## config.mk

```make
export PLATFORM = ihp-sg13g2
export DESIGN_NAME = sbc_et
export DESIGN_NICKNAME = d
export VERILOG_FILES = /design/src/rtl/sc_pkg.sv /design/src/rtl/sbc_et_ckpt.sv /design/src/rtl/sbc_et.sv
export SDC_FILE = /design/constraint.sdc
export NUM_CORES = 1
export LEC_CHECK = 0
export ABC_AREA = 1
export BUFFER_PORTS_ARGS = -buffer_cell sg13g2_buf_2
export CAP_MARGIN = 0
export CORE_UTILIZATION = 50
export CTS_CLUSTER_DIAMETER = 80
export DETAILED_ROUTE_END_ITERATION = 10
export PLACE_DENSITY = 0.7
export REMOVE_ABC_BUFFERS = 1
export SLEW_MARGIN = 20
export SYNTH_ARGS = -nofsm -noshare
export SYNTH_HDL_FRONTEND = slang
export SYNTH_SLANG_ARGS = --single-unit
```

## constraint.sdc

```tcl
create_clock -name clk -period 3.65 [get_ports clk]
set_input_delay 0.5475 -clock clk [delete_from_list [all_inputs] [get_ports clk]]
set_output_delay 0.5475 -clock clk [all_outputs]
set_load 0.01 [all_outputs]
```

## src/rtl/sc_pkg.sv

```systemverilog
// Shared types and helpers for the stochastic-to-binary converter family.
package sc_pkg;

  typedef enum logic [1:0] {SBC_IDLE, SBC_RUN, SBC_DONE} sbc_state_t;

  localparam int unsigned SAT_MAXW = 16;

  // Clamp a (w+1)-bit count to the largest w-bit value.
  function automatic logic [SAT_MAXW-1:0] sat(input logic [SAT_MAXW:0] v, input int unsigned w);
    logic [SAT_MAXW:0] lim;
    lim = (SAT_MAXW+1)'(1) << w;
    if (v >= lim) sat = SAT_MAXW'(lim - (SAT_MAXW+1)'(1));
    else          sat = SAT_MAXW'(v);
  endfunction

endpackage

```

## src/rtl/sbc_et_ckpt.sv

```systemverilog
// Checkpoint detector: spots power-of-two bit counts, scales the running count
// to full precision and compares it against the previous checkpoint estimate.
module sbc_et_ckpt #(
  parameter int unsigned WIDTH     = 8,
  parameter int unsigned ET_MIN    = 4,
  parameter int unsigned ET_THRESH = 8
) (
  input  logic [WIDTH:0] n_nx,
  input  logic [WIDTH:0] cnt_nx,
  input  logic [WIDTH:0] est_prev,
  input  logic           have_prev,
  input  logic           et_en_q,
  output logic           is_ckpt,
  output logic [WIDTH:0] est_k,
  output logic           hit
);

  localparam int unsigned CW = WIDTH + 1;

  logic [CW-1:0] diff;

  always_comb begin
    is_ckpt = 1'b0;
    est_k   = '0;
    for (int unsigned k = ET_MIN; k < WIDTH; k++) begin
      if (n_nx == (CW'(1) << k)) begin
        is_ckpt = 1'b1;
        est_k   = cnt_nx << (WIDTH - k);
      end
    end
    diff = (est_k >= est_prev) ? (est_k - est_prev) : (est_prev - est_k);
    hit  = is_ckpt & et_en_q & have_prev & (diff <= CW'(ET_THRESH));
  end

endmodule

```

## src/rtl/sbc_et.sv

```systemverilog
// Stochastic-to-binary converter: counts ones in a unipolar stream and stops
// early once two consecutive power-of-two checkpoint estimates agree.
module sbc_et
  import sc_pkg::*;
#(
  parameter int unsigned WIDTH     = 8,
  parameter int unsigned ET_MIN    = 4,
  parameter int unsigned ET_THRESH = 8
) (
  input  logic             clk,
  input  logic             rst_n,
  input  logic             start,
  input  logic             et_en,
  input  logic             pz_valid,
  input  logic             pz,
  output logic             busy,
  output logic             out_valid,
  input  logic             out_ready,
  output logic [WIDTH-1:0] Bz,
  output logic [WIDTH:0]   cycles_used,
  output logic             early
);

  localparam int unsigned   CW     = WIDTH + 1;
  localparam logic [CW-1:0] N_FULL = CW'(1) << WIDTH;

  sbc_state_t       state, state_nx;
  logic [CW-1:0]    n, n_d, cnt, cnt_d, est_prev, est_prev_d, cycles_used_d;
  logic             have_prev, have_prev_d, et_en_q, et_en_q_d, early_d, start_acc;
  logic [WIDTH-1:0] bz_d;
  logic [CW-1:0]    n_nx, cnt_nx, est_k;
  logic             is_ckpt, hit;

  assign n_nx   = n + CW'(1);
  assign cnt_nx = cnt + CW'(pz);

  sbc_et_ckpt #(
    .WIDTH     (WIDTH),
    .ET_MIN    (ET_MIN),
    .ET_THRESH (ET_THRESH)
  ) u_ckpt (
    .n_nx      (n_nx),
    .cnt_nx    (cnt_nx),
    .est_prev  (est_prev),
    .have_prev (have_prev),
    .et_en_q   (et_en_q),
    .is_ckpt   (is_ckpt),
    .est_k     (est_k),
    .hit       (hit)
  );

  // Next-state and datapath update; early hit wins over full-length end.
  always_comb begin
    state_nx      = state;
    n_d           = n;
    cnt_d         = cnt;
    est_prev_d    = est_prev;
    have_prev_d   = have_prev;
    et_en_q_d     = et_en_q;
    bz_d          = Bz;
    cycles_used_d = cycles_used;
    early_d       = early;
    start_acc     = 1'b0;

    case (state)
      SBC_IDLE: begin
        if (start) start_acc = 1'b1;
      end
      SBC_RUN: begin
        if (pz_valid) begin
          n_d   = n_nx;
          cnt_d = cnt_nx;
          if (hit) begin
            state_nx      = SBC_DONE;
            early_d       = 1'b1;
            bz_d          = WIDTH'(sat((SAT_MAXW+1)'(est_k), WIDTH));
            cycles_used_d = n_nx;
          end else if (n_nx == N_FULL) begin
            state_nx      = SBC_DONE;
            early_d       = 1'b0;
            bz_d          = WIDTH'(sat((SAT_MAXW+1)'(cnt_nx), WIDTH));
            cycles_used_d = n_nx;
          end else if (is_ckpt) begin
            est_prev_d  = est_k;
            have_prev_d = 1'b1;
          end
        end
      end
      SBC_DONE: begin
        if (out_ready) begin
          state_nx = SBC_IDLE;
          if (start) start_acc = 1'b1;
        end
      end
      default: state_nx = SBC_IDLE;
    endcase

    if (start_acc) begin
      state_nx    = SBC_RUN;
      n_d         = '0;
      cnt_d       = '0;
      est_prev_d  = '0;
      have_prev_d = 1'b0;
      et_en_q_d   = et_en;
    end
  end

  always_ff @(posedge clk) begin
    if (!rst_n) begin
      state       <= SBC_IDLE;
      n           <= '0;
      cnt         <= '0;
      est_prev    <= '0;
      have_prev   <= 1'b0;
      et_en_q     <= 1'b0;
      Bz          <= '0;
      cycles_used <= '0;
      early       <= 1'b0;
      busy        <= 1'b0;
      out_valid   <= 1'b0;
    end else begin
      state       <= state_nx;
      n           <= n_d;
      cnt         <= cnt_d;
      est_prev    <= est_prev_d;
      have_prev   <= have_prev_d;
      et_en_q     <= et_en_q_d;
      Bz          <= bz_d;
      cycles_used <= cycles_used_d;
      early       <= early_d;
      busy        <= (state_nx == SBC_RUN);
      out_valid   <= (state_nx == SBC_DONE);
    end
  end

endmodule

```

==> results.json, run 1 <==
{
  "die_h_microns": 146.6,
  "min_period_over_period": 0.9033,
  "grt_pass1_vias": 3074,
  "ir_drop_mv": 1.885,
  "clock-skew-final_ns": 0.01269,
  "hold_path.class": "reg -> reg",
  "startpoint_type": "input pin",
  "worst_hold_path.endpoint": "cycles_used[2]",
  "cts_buffer_depth": 2,
  "postSynthAreaPerCell_sq_um": 12.88,
  "hold_viol_final": 0,
  "synth-seq-cells": 48,
  "rrSetupSlack_ns": 0.42,
  "reg2reg_from": "n[1]",
  "via_per_inst": 5.601,
  "cp_slowest_cell": "buf_1",
  "power_w": 0.0009823,
  "power_density_nw_per_um2": 143.1,
  "yosysTopAreaCellShare": 0.3773,
  "crit_start": "pz",
  "first_iter_violations": 189,
  "cts-root-buf": "buf_4",
  "grt-ovfl-total": 0,
  "syn_to_final_growth_pct": 10.16,
  "seq_area_frac_synth": 0.3773,
  "cts_tree": "done",
  "fanout_violations": 0,
  "hold-path-cell-count": 1,
  "maxSlewHeadroom": 0.8655,
  "cts_made_buffers": 9,
  "wl_metal3_microns": 4799,
  "setup_viol": 0,
  "wire_per_inst_microns": 19.11,
  "reg2reg_depth": 29,
  "drc": 0,
  "metal2_length_microns": 5741,
  "dr.pass1.iters": 4,
  "antenna_found_initial": 0,
  "worst_pin_slew_ns": 0.3372,
  "yosysWarnings": 1,
  "fmax_ghz": 0.3033,
  "critical_path_class": "in -> reg",
  "antenna_cells": 0,
  "synth_area_leaders": "dfrbpq_1 (38%), nand2_1 (9.1%), nor2_1 (6.5%)",
  "clock-sinks": 48,
  "synth_cell_type_count": 30,
  "post-route-util": 0.5624,
  "whs_ns": 0.2840,
  "status": "complete, no violations",
  "gp_congestion": 0.4624,
  "port_buffers": 26,
  "initial_core_util": 0.5106,
  "nWellTaps": 0,
  "clk-insertion-delay-late_ns": 0.24,
  "grt_max_degree": 9,
  "ant_nets": 0,
  "vias": 3204,
  "die_width_microns": 146.6,
  "clk_pin_slew_ns": 0.05,
  "num_rows": 29,
  "drt-total-wl_microns": 10930,
  "dr.max_layer_used": "Metal4",
  "core_sq_um": 12210,
  "cap_viol_max_count": 0,
  "arrival_ns": 3.41,
  "track_usage": 0.07120,
  "htreeDepth": 3,
  "syn_area_sq_um": 6232,
  "syn_inst": 484,
  "final_cells": 572,
  "min_period_ns": 3.297,
  "slowest_delay_ns": 0.17,
  "crit_path_end_kind": "register",
  "worstPathRequired_ns": 3.77,
  "n_fill_cell": 724,
  "p_leak_nw": 358.8,
  "io_pins": 27,
  "dieArea_sq_um": 21500,
  "yosys.area.top_type": "dfrbpq_1",
  "path_max_fanout": 8,
  "ctsHoldBuffers": 0,
  "nets": 581,
  "drive_above_1_share": 0.1731,
  "maxSlewViolCount": 0,
  "route.metal4.wl_microns": 389,
  "dp_hpwl_microns": 8908,
  "holdCritStartpoint": "cycles_used[2]",
  "reg2reg_to": "Bz[4]",
  "place_inst": 558,
  "grt_pass1_wl_microns": 17840,
  "crit_top_cell": "nand2_2"
}
how the worst max path moves through the flow:
stage,endpoint,slack [ns]
2_1_floorplan,Bz[0],0.44
3_3_place_gp,Bz[6],0.30
3_5_place_dp,Bz[4],0.14
4_1_cts,Bz[4],0.40
5_1_grt,Bz[4],-0.004
6_report,Bz[4],0.35
logic make-up (layout without fill, tap and decap cells):
kind of cell              count (synthesis)  count (layout)  synth area share
and+or+nand+nor                         254             254            0.3622
buffers and inverters                    88             129            0.1042
AOI/OAI and AO/OA                        82              82            0.1295
DFF                                      48              48            0.3773
xor gates and xnor gates                 11              11           0.02562
other                                     1              48          0.001165
placed cells by master, fill, tap and decap left out, drive strengths merged, types with 8 or more instances in the layout:
cell type	n
nand2	106
inv	67
nor2	65
buf	62
dfrbpq	48
tiehi	48
a21oi	39
nand3	34
o21ai	32
nand4	17
a22oi	11
nor3	9
nor2b	8
sequential cells by signal, summed over array words and instances, names as in the netlist:
register,flops
Bz,8
cnt,9
cycles_used,9
early,1
est_prev,8
et_en_q,1
have_prev,1
n,9
state,2
metrics by stage:
step	instance area, sq um	worst slack (ns)	TNS [ns]
3_5_place_dp	6695	0.1441	0
4_1_cts	6826	0.3977	0
3_3_place_gp	6695	0.2988	0
2_1_floorplan	6300	0.4419	0
6_report	6866	0.3531	0
5_1_grt	6866	-0.004265	-0.004265
report_power, final:
part,switching (W),internal [W]
Sequential,0.00000481,0.000719
Combinational,0.0000366,0.0000133
Clock,0.000117,0.0000908
Total,0.000159,0.000823
timing repair:
action	4_1_cts	5_1_grt
gates resized for setup	0	1
setup endpoints to repair	0	8
setup buffers	0	5
critical path, delay by kind of cell:
family,cells,cell delay [ns]
compound gates,3,0.33
buf+inv,3,0.35
simple gates,23,2.17
cells in the mapped netlist:
master and number:
buf_8 4, buf_2 2, nand4_1 17, nand3_1 34, nor2b_2 4, nor2b_1 4, buf_1 12, tiehi 1
buf_4 2, nor3_2 6, nor2_1 56, o21ai_1 32, nand2b_1 4, nor4_1 1, dfrbpq_1 48, nand2b_2 1
xor2_1 5, a21oi_2 8, nor3_1 3, a21oi_1 31, nor2_2 9, nand3b_1 3, inv_1 61, and3_1 6
a22oi_1 11, inv_2 6, buf_16 1, nand2_1 78, nand2_2 28, xnor2_1 6
routing by layer:
layer,up-vias,GRT usage
Metal1,1726,-
Metal2,1411,0.1810
Metal3,67,0.1119
Metal4,0,0
Metal5,-,0
layout make-up:
cell class / instances / area, sq um / share of cell area
Inverter: 67 / 375.6 / 0.05470
Multi-Input combinational cell: 347 / 3224 / 0.4696
Clock buffer: 9 / 130.6 / 0.01903
Tie cell: 48 / 348.4 / 0.05074
Timing Repair Buffer: 53 / 435.5 / 0.06342
Sequential cell: 48 / 2351 / 0.3425
Note: power is estimated with default switching activity, not from simulation.
==> inputs of run 2 (changes only) <==
Settings changed: CTS_BUF_LIST from default to sg13g2_buf_16, PLACE_DENSITY 0.7 to 0.78.
==> run 2 against run 1 <==
- highest routed layer unchanged
- final cell count is 0.17% lower
- clock-buffer cell count stayed put
- largest power group unchanged
- non-clock buffer count fell by 1
==> results.json, run 2 (same netlist as run 1, synthesis figures left out) <==
{
  "num_rows": 29,
  "gp_congestion": 0.4645,
  "path_max_fanout": 7,
  "maxSlewViolCount": 0,
  "dr.pass1.iters": 4,
  "power_density_nw_per_um2": 182.2,
  "dieArea_sq_um": 21500,
  "die_width_microns": 146.6,
  "htreeDepth": 3,
  "startpoint_type": "input pin",
  "grt_pass1_vias": 3156,
  "setup_tns_ns": 0,
  "min_period_ns": 3.350,
  "cap_viol_max_count": 0,
  "status": "complete, no violations",
  "worst_pin_slew_ns": 0.3166,
  "reg_top3": "cnt (9), cycles_used (9), n (9)",
  "cts_tree": "done",
  "slowest_delay_ns": 0.18,
  "fanout_violations": 0,
  "hold_viol_final": 0,
  "drive_above_1_share": 0.1716,
  "wl_metal3_microns": 4735,
  "first_iter_violations": 226,
  "vias": 3306,
  "syn_to_final_growth_pct": 14.47,
  "cp_slowest_cell": "o21ai_1",
  "setup_viol": 0,
  "drt-total-wl_microns": 11220,
  "worstPathRequired_ns": 3.69,
  "antenna_cells": 0,
  "route.metal4.wl_microns": 513,
  "cts_made_buffers": 9,
  "ctsHoldBuffers": 0,
  "cpLargestDelayFamily": "simple AND/OR/NAND/NOR gates",
  "crit_top_cell": "nand2_2",
  "fmax_ghz": 0.2985,
  "place_area_sq_um": 6702,
  "path_buf_inv": 3,
  "min_period_over_period": 0.9179,
  "io_pins": 27,
  "maxSlewHeadroom": 0.8737,
  "rsz0062_at_grt": "no",
  "ir_drop_mv": 2.819,
  "core_sq_um": 12210,
  "p_leak_nw": 354.6,
  "arrival_ns": 3.39,
  "port_buffers": 26,
  "final_cells": 571,
  "via_per_inst": 5.790,
  "clk_pin_slew_ns": 0.02,
  "cts-root-buf": "buf_16",
  "track_usage": 0.07441,
  "drc": 0,
  "ant_nets": 0,
  "clk-insertion-delay-late_ns": 0.16,
  "nWellTaps": 0,
  "nets": 580,
  "cts_buffer_depth": 2,
  "clock-skew-final_ns": 0.002669,
  "crit_path_end_kind": "register",
  "initial_core_util": 0.5106,
  "rrSetupSlack_ns": 0.43,
  "hold_path.class": "reg -> reg",
  "antenna_found_initial": 0,
  "critical_path_class": "in -> reg",
  "grt_max_degree": 9,
  "fin_area_sq_um": 7134,
  "grt_pass1_wl_microns": 18500,
  "place_inst": 559,
  "dp_hpwl_microns": 9187,
  "die_h_microns": 146.6,
  "final_common_cell": "nand2_1",
  "wire_per_inst_microns": 19.65,
  "layout_common_cells": "nand2_1 (78), inv_1 (61), nor2_1 (56), dfrbpq_1 (48), tiehi (48)",
  "clock-sinks": 48,
  "metal2_length_microns": 5972,
  "grt-ovfl-total": 0
}
-- run 2: cell count changes in the layout (fill, tap and decap cells not counted) --
| cell | before | now |
|---|---|---|
| buf_16 | 0 | 9 |
| buf_2 | 28 | 27 |
| buf_4 | 9 | 0 |
-- run 2: final cells by class --
type / instances / area (sq um)
multi-input combinational: 347 / 3224
inverter: 67 / 375.6
tie: 48 / 348.4
sequential: 48 / 2351
fill: 676 / 5073
clock buffer: 9 / 408.2
timing repair buffer: 52 / 426.4
-- run 2: per-layer routing --
layer / global-route usage / share of wire / vias up
Metal2: 0.1976 / 0.53 / 1474
Metal5: 0 / 0 / -
Metal4: 0 / 0.046 / 0
Metal1: - / - / 1731
Metal3: 0.1106 / 0.42 / 101
-- run 2: repair_timing --
item | 4_1_cts | 5_1_grt
setup buffers | 0 | 3
resized for setup | 0 | 1
endpoints found under the setup margin | 0 | 10
-- run 2: power by group --
| part | total (W) | switching, W | internal (W) |
|---|---|---|---|
| sequential | 0.000729 | 0.00000495 | 0.000724 |
| clock | 0.000520 | 0.000162 | 0.000358 |
| combinational | 0.0000506 | 0.0000371 | 0.0000134 |
| total | 0.00130 | 0.000204 | 0.00110 |
-- run 2: final timing paths --
path / startpoint / end / cells past startpoint
setup / recovery: pz / Bz[0] / 30
hold / removal: cycles_used[3] / cycles_used[3] / 1
setup reg to reg: n[1] / Bz[0] / 31
hold reg to reg: cycles_used[3] / cycles_used[3] / 1
-- run 2: stage by stage --
step / setup WS [ns] / hold slack (ns) / power, W / utilization
global route: 0.005087 / 0.2940 / 0.001339 / 0.5844
finish: 0.2998 / 0.2798 / 0.001300 / 0.5844
global placement: 0.2872 / 0.2735 / 0.0007821 / 0.5490
CTS: 0.3084 / 0.2824 / 0.001308 / 0.5825
floorplan: 0.4419 / 0.2679 / 0.0007663 / -
detailed placement: 0.1320 / 0.2760 / 0.0007833 / 0.5490
==> inputs of run 3 (changes only) <==
Settings changed: CELL_PAD_IN_SITES_DETAIL_PLACEMENT from default to 1, CELL_PAD_IN_SITES_GLOBAL_PLACEMENT from default to 2, CORE_UTILIZATION 50 to 38, PLACE_DENSITY 0.78 to 0.91, SETUP_SLACK_MARGIN from default to 0.4.
==> run 3 against run 2 <==
- first-iteration DRC count up 4.0%
- final area up 9.7%
- largest cell class unchanged
- critical path type unchanged
- non-clock buffer count up 66
- critical path depth down 1
- clock-buffer cell count unchanged
- wire length up 29%
- sequential power about the same
- total power up 0.84%
- highest routed layer is now Metal5
- utilization down 9.3 points
- global-route usage down 0.58 points
- clock skew down 0.00068 ns
==> results.json, run 3 (same netlist as run 1, synthesis figures left out) <==
{
  "min_period_ns": 3.223,
  "nets": 646,
  "grt-ovfl-total": 0,
  "htreeDepth": 3,
  "port_buffers": 26,
  "dr.pass1.iters": 4,
  "dp_hpwl_microns": 10220,
  "clock-skew-final_ns": 0.001988,
  "path_max_fanout": 6,
  "slowest_delay_ns": 0.19,
  "grt_pass1_vias": 3398,
  "track_usage": 0.06857,
  "worst_hold_path.endpoint": "cycles_used[3]",
  "cts_buffer_depth": 2,
  "core_sq_um": 15930,
  "hold_viol_final": 0,
  "reg_top3": "cnt (9), cycles_used (9), n (9)",
  "nWellTaps": 0,
  "ant_nets": 0,
  "min_period_over_period": 0.8830,
  "reg2reg_from": "n[0]",
  "cp_slowest_cell": "o21ai_1",
  "maxSlewHeadroom": 0.8500,
  "ir_drop_mv": 4.631,
  "maxSlewViolCount": 0,
  "hold_path.class": "reg -> reg",
  "initial_core_util": 0.3913,
  "grt_max_degree": 9,
  "vias": 3603,
  "gp_congestion": 0.4477,
  "setup_viol": 0,
  "die_h_microns": 163.1,
  "io_pins": 27,
  "clk-insertion-delay-late_ns": 0.16,
  "syn_to_final_growth_pct": 25.62,
  "layout_common_cells": "buf_1 (80), inv_1 (59), nand2_2 (53), nand2_1 (53), tiehi (48)",
  "fanout_violations": 0,
  "reg2reg_to": "cycles_used[4]",
  "cts-root-buf": "buf_16",
  "num_rows": 33,
  "reg2reg_depth": 29,
  "drc": 0,
  "power_density_nw_per_um2": 167.4,
  "setup_tns_ns": 0,
  "path_buf_inv": 5,
  "crit_path_end_kind": "register",
  "drt-total-wl_microns": 14470,
  "drive_above_1_share": 0.2433,
  "holdCritStartpoint": "cycles_used[3]",
  "cts_tree": "done",
  "critical_path_class": "in -> reg",
  "wire_per_inst_microns": 22.72,
  "cts_made_buffers": 9,
  "crit_top_cell": "nand2_2",
  "clk_pin_slew_ns": 0.02,
  "dieArea_sq_um": 26590,
  "worstPathRequired_ns": 3.69,
  "final_common_cell": "buf_1",
  "worst_pin_slew_ns": 0.3762,
  "rrSetupSlack_ns": 0.48,
  "clock-sinks": 48,
  "startpoint_type": "input pin",
  "ctsHoldBuffers": 0,
  "first_iter_violations": 235,
  "cap_viol_max_count": 0,
  "via_per_inst": 5.656,
  "antenna_found_initial": 0,
  "grt_pass1_wl_microns": 21090,
  "fmax_ghz": 0.3103,
  "die_width_microns": 163.1,
  "arrival_ns": 3.26,
  "status": "complete, no violations",
  "p_leak_nw": 470.1,
  "power_w": 0.001311,
  "cpLargestDelayFamily": "simple AND/OR/NAND/NOR gates",
  "hold-path-cell-count": 1,
  "antenna_cells": 0,
  "rsz0062_at_grt": "yes"
}
## run 3: cell types whose count changed in the layout (fill, tap and decap cells not counted), sizes merged
cell	previous run	this run
buf	61	127
## run 3: how the worst max path moves through the flow
stage,start,to,depth (start not counted)
final,pz,cycles_used[4],29
after detailed placement,pz,Bz[2],29
after floorplan,pz,Bz[0],28
after global placement,pz,Bz[3],29
after CTS,pz,Bz[2],29
after global routing,pz,cycles_used[7],29
## run 3: what timing repair did
item / CTS / global route
pin swaps: 2 / 40
gates resized for setup: 4 / 57
setup buffers: 13 / 56
setup endpoints to repair: 22 / 29
## run 3: metrics by stage
step	std cells	hold WS (ns)	utilization	worst slack (ns)	cell area, sq um
after floorplan	510	0.2679	-	0.4419	6300
after global placement	559	0.2750	0.4208	0.2289	6702
after detailed placement	559	0.2758	0.4208	0.08419	6702
after CTS	581	0.2825	0.4531	0.4034	7216
after global routing	637	0.2902	0.4916	0.1562	7829
final	637	0.2767	0.4916	0.4270	7829
## run 3: cell type report
type	instances	area [sq um]
clock buffer	9	408.2
multi-input combinational	347	3373
timing repair buffer	118	959.8
inverter	67	382.8
tie	48	348.4
fill	1215	8098
sequential	48	2357
## run 3: metal layers
layer,vias up,global-route usage,wire (microns)
Metal1,1865,-,-
Metal2,1655,0.1758,7942
Metal3,81,0.1058,5926
Metal4,2,0.0005171,588
Metal5,-,0,17
## run 3: power by group
group | switching [W] | total (W) | internal, W
clock network | 0.000167 | 0.000526 | 0.000358
logic | 0.0000407 | 0.0000556 | 0.0000148
registers | 0.00000543 | 0.000729 | 0.000724
total | 0.000213 | 0.00131 | 0.00110
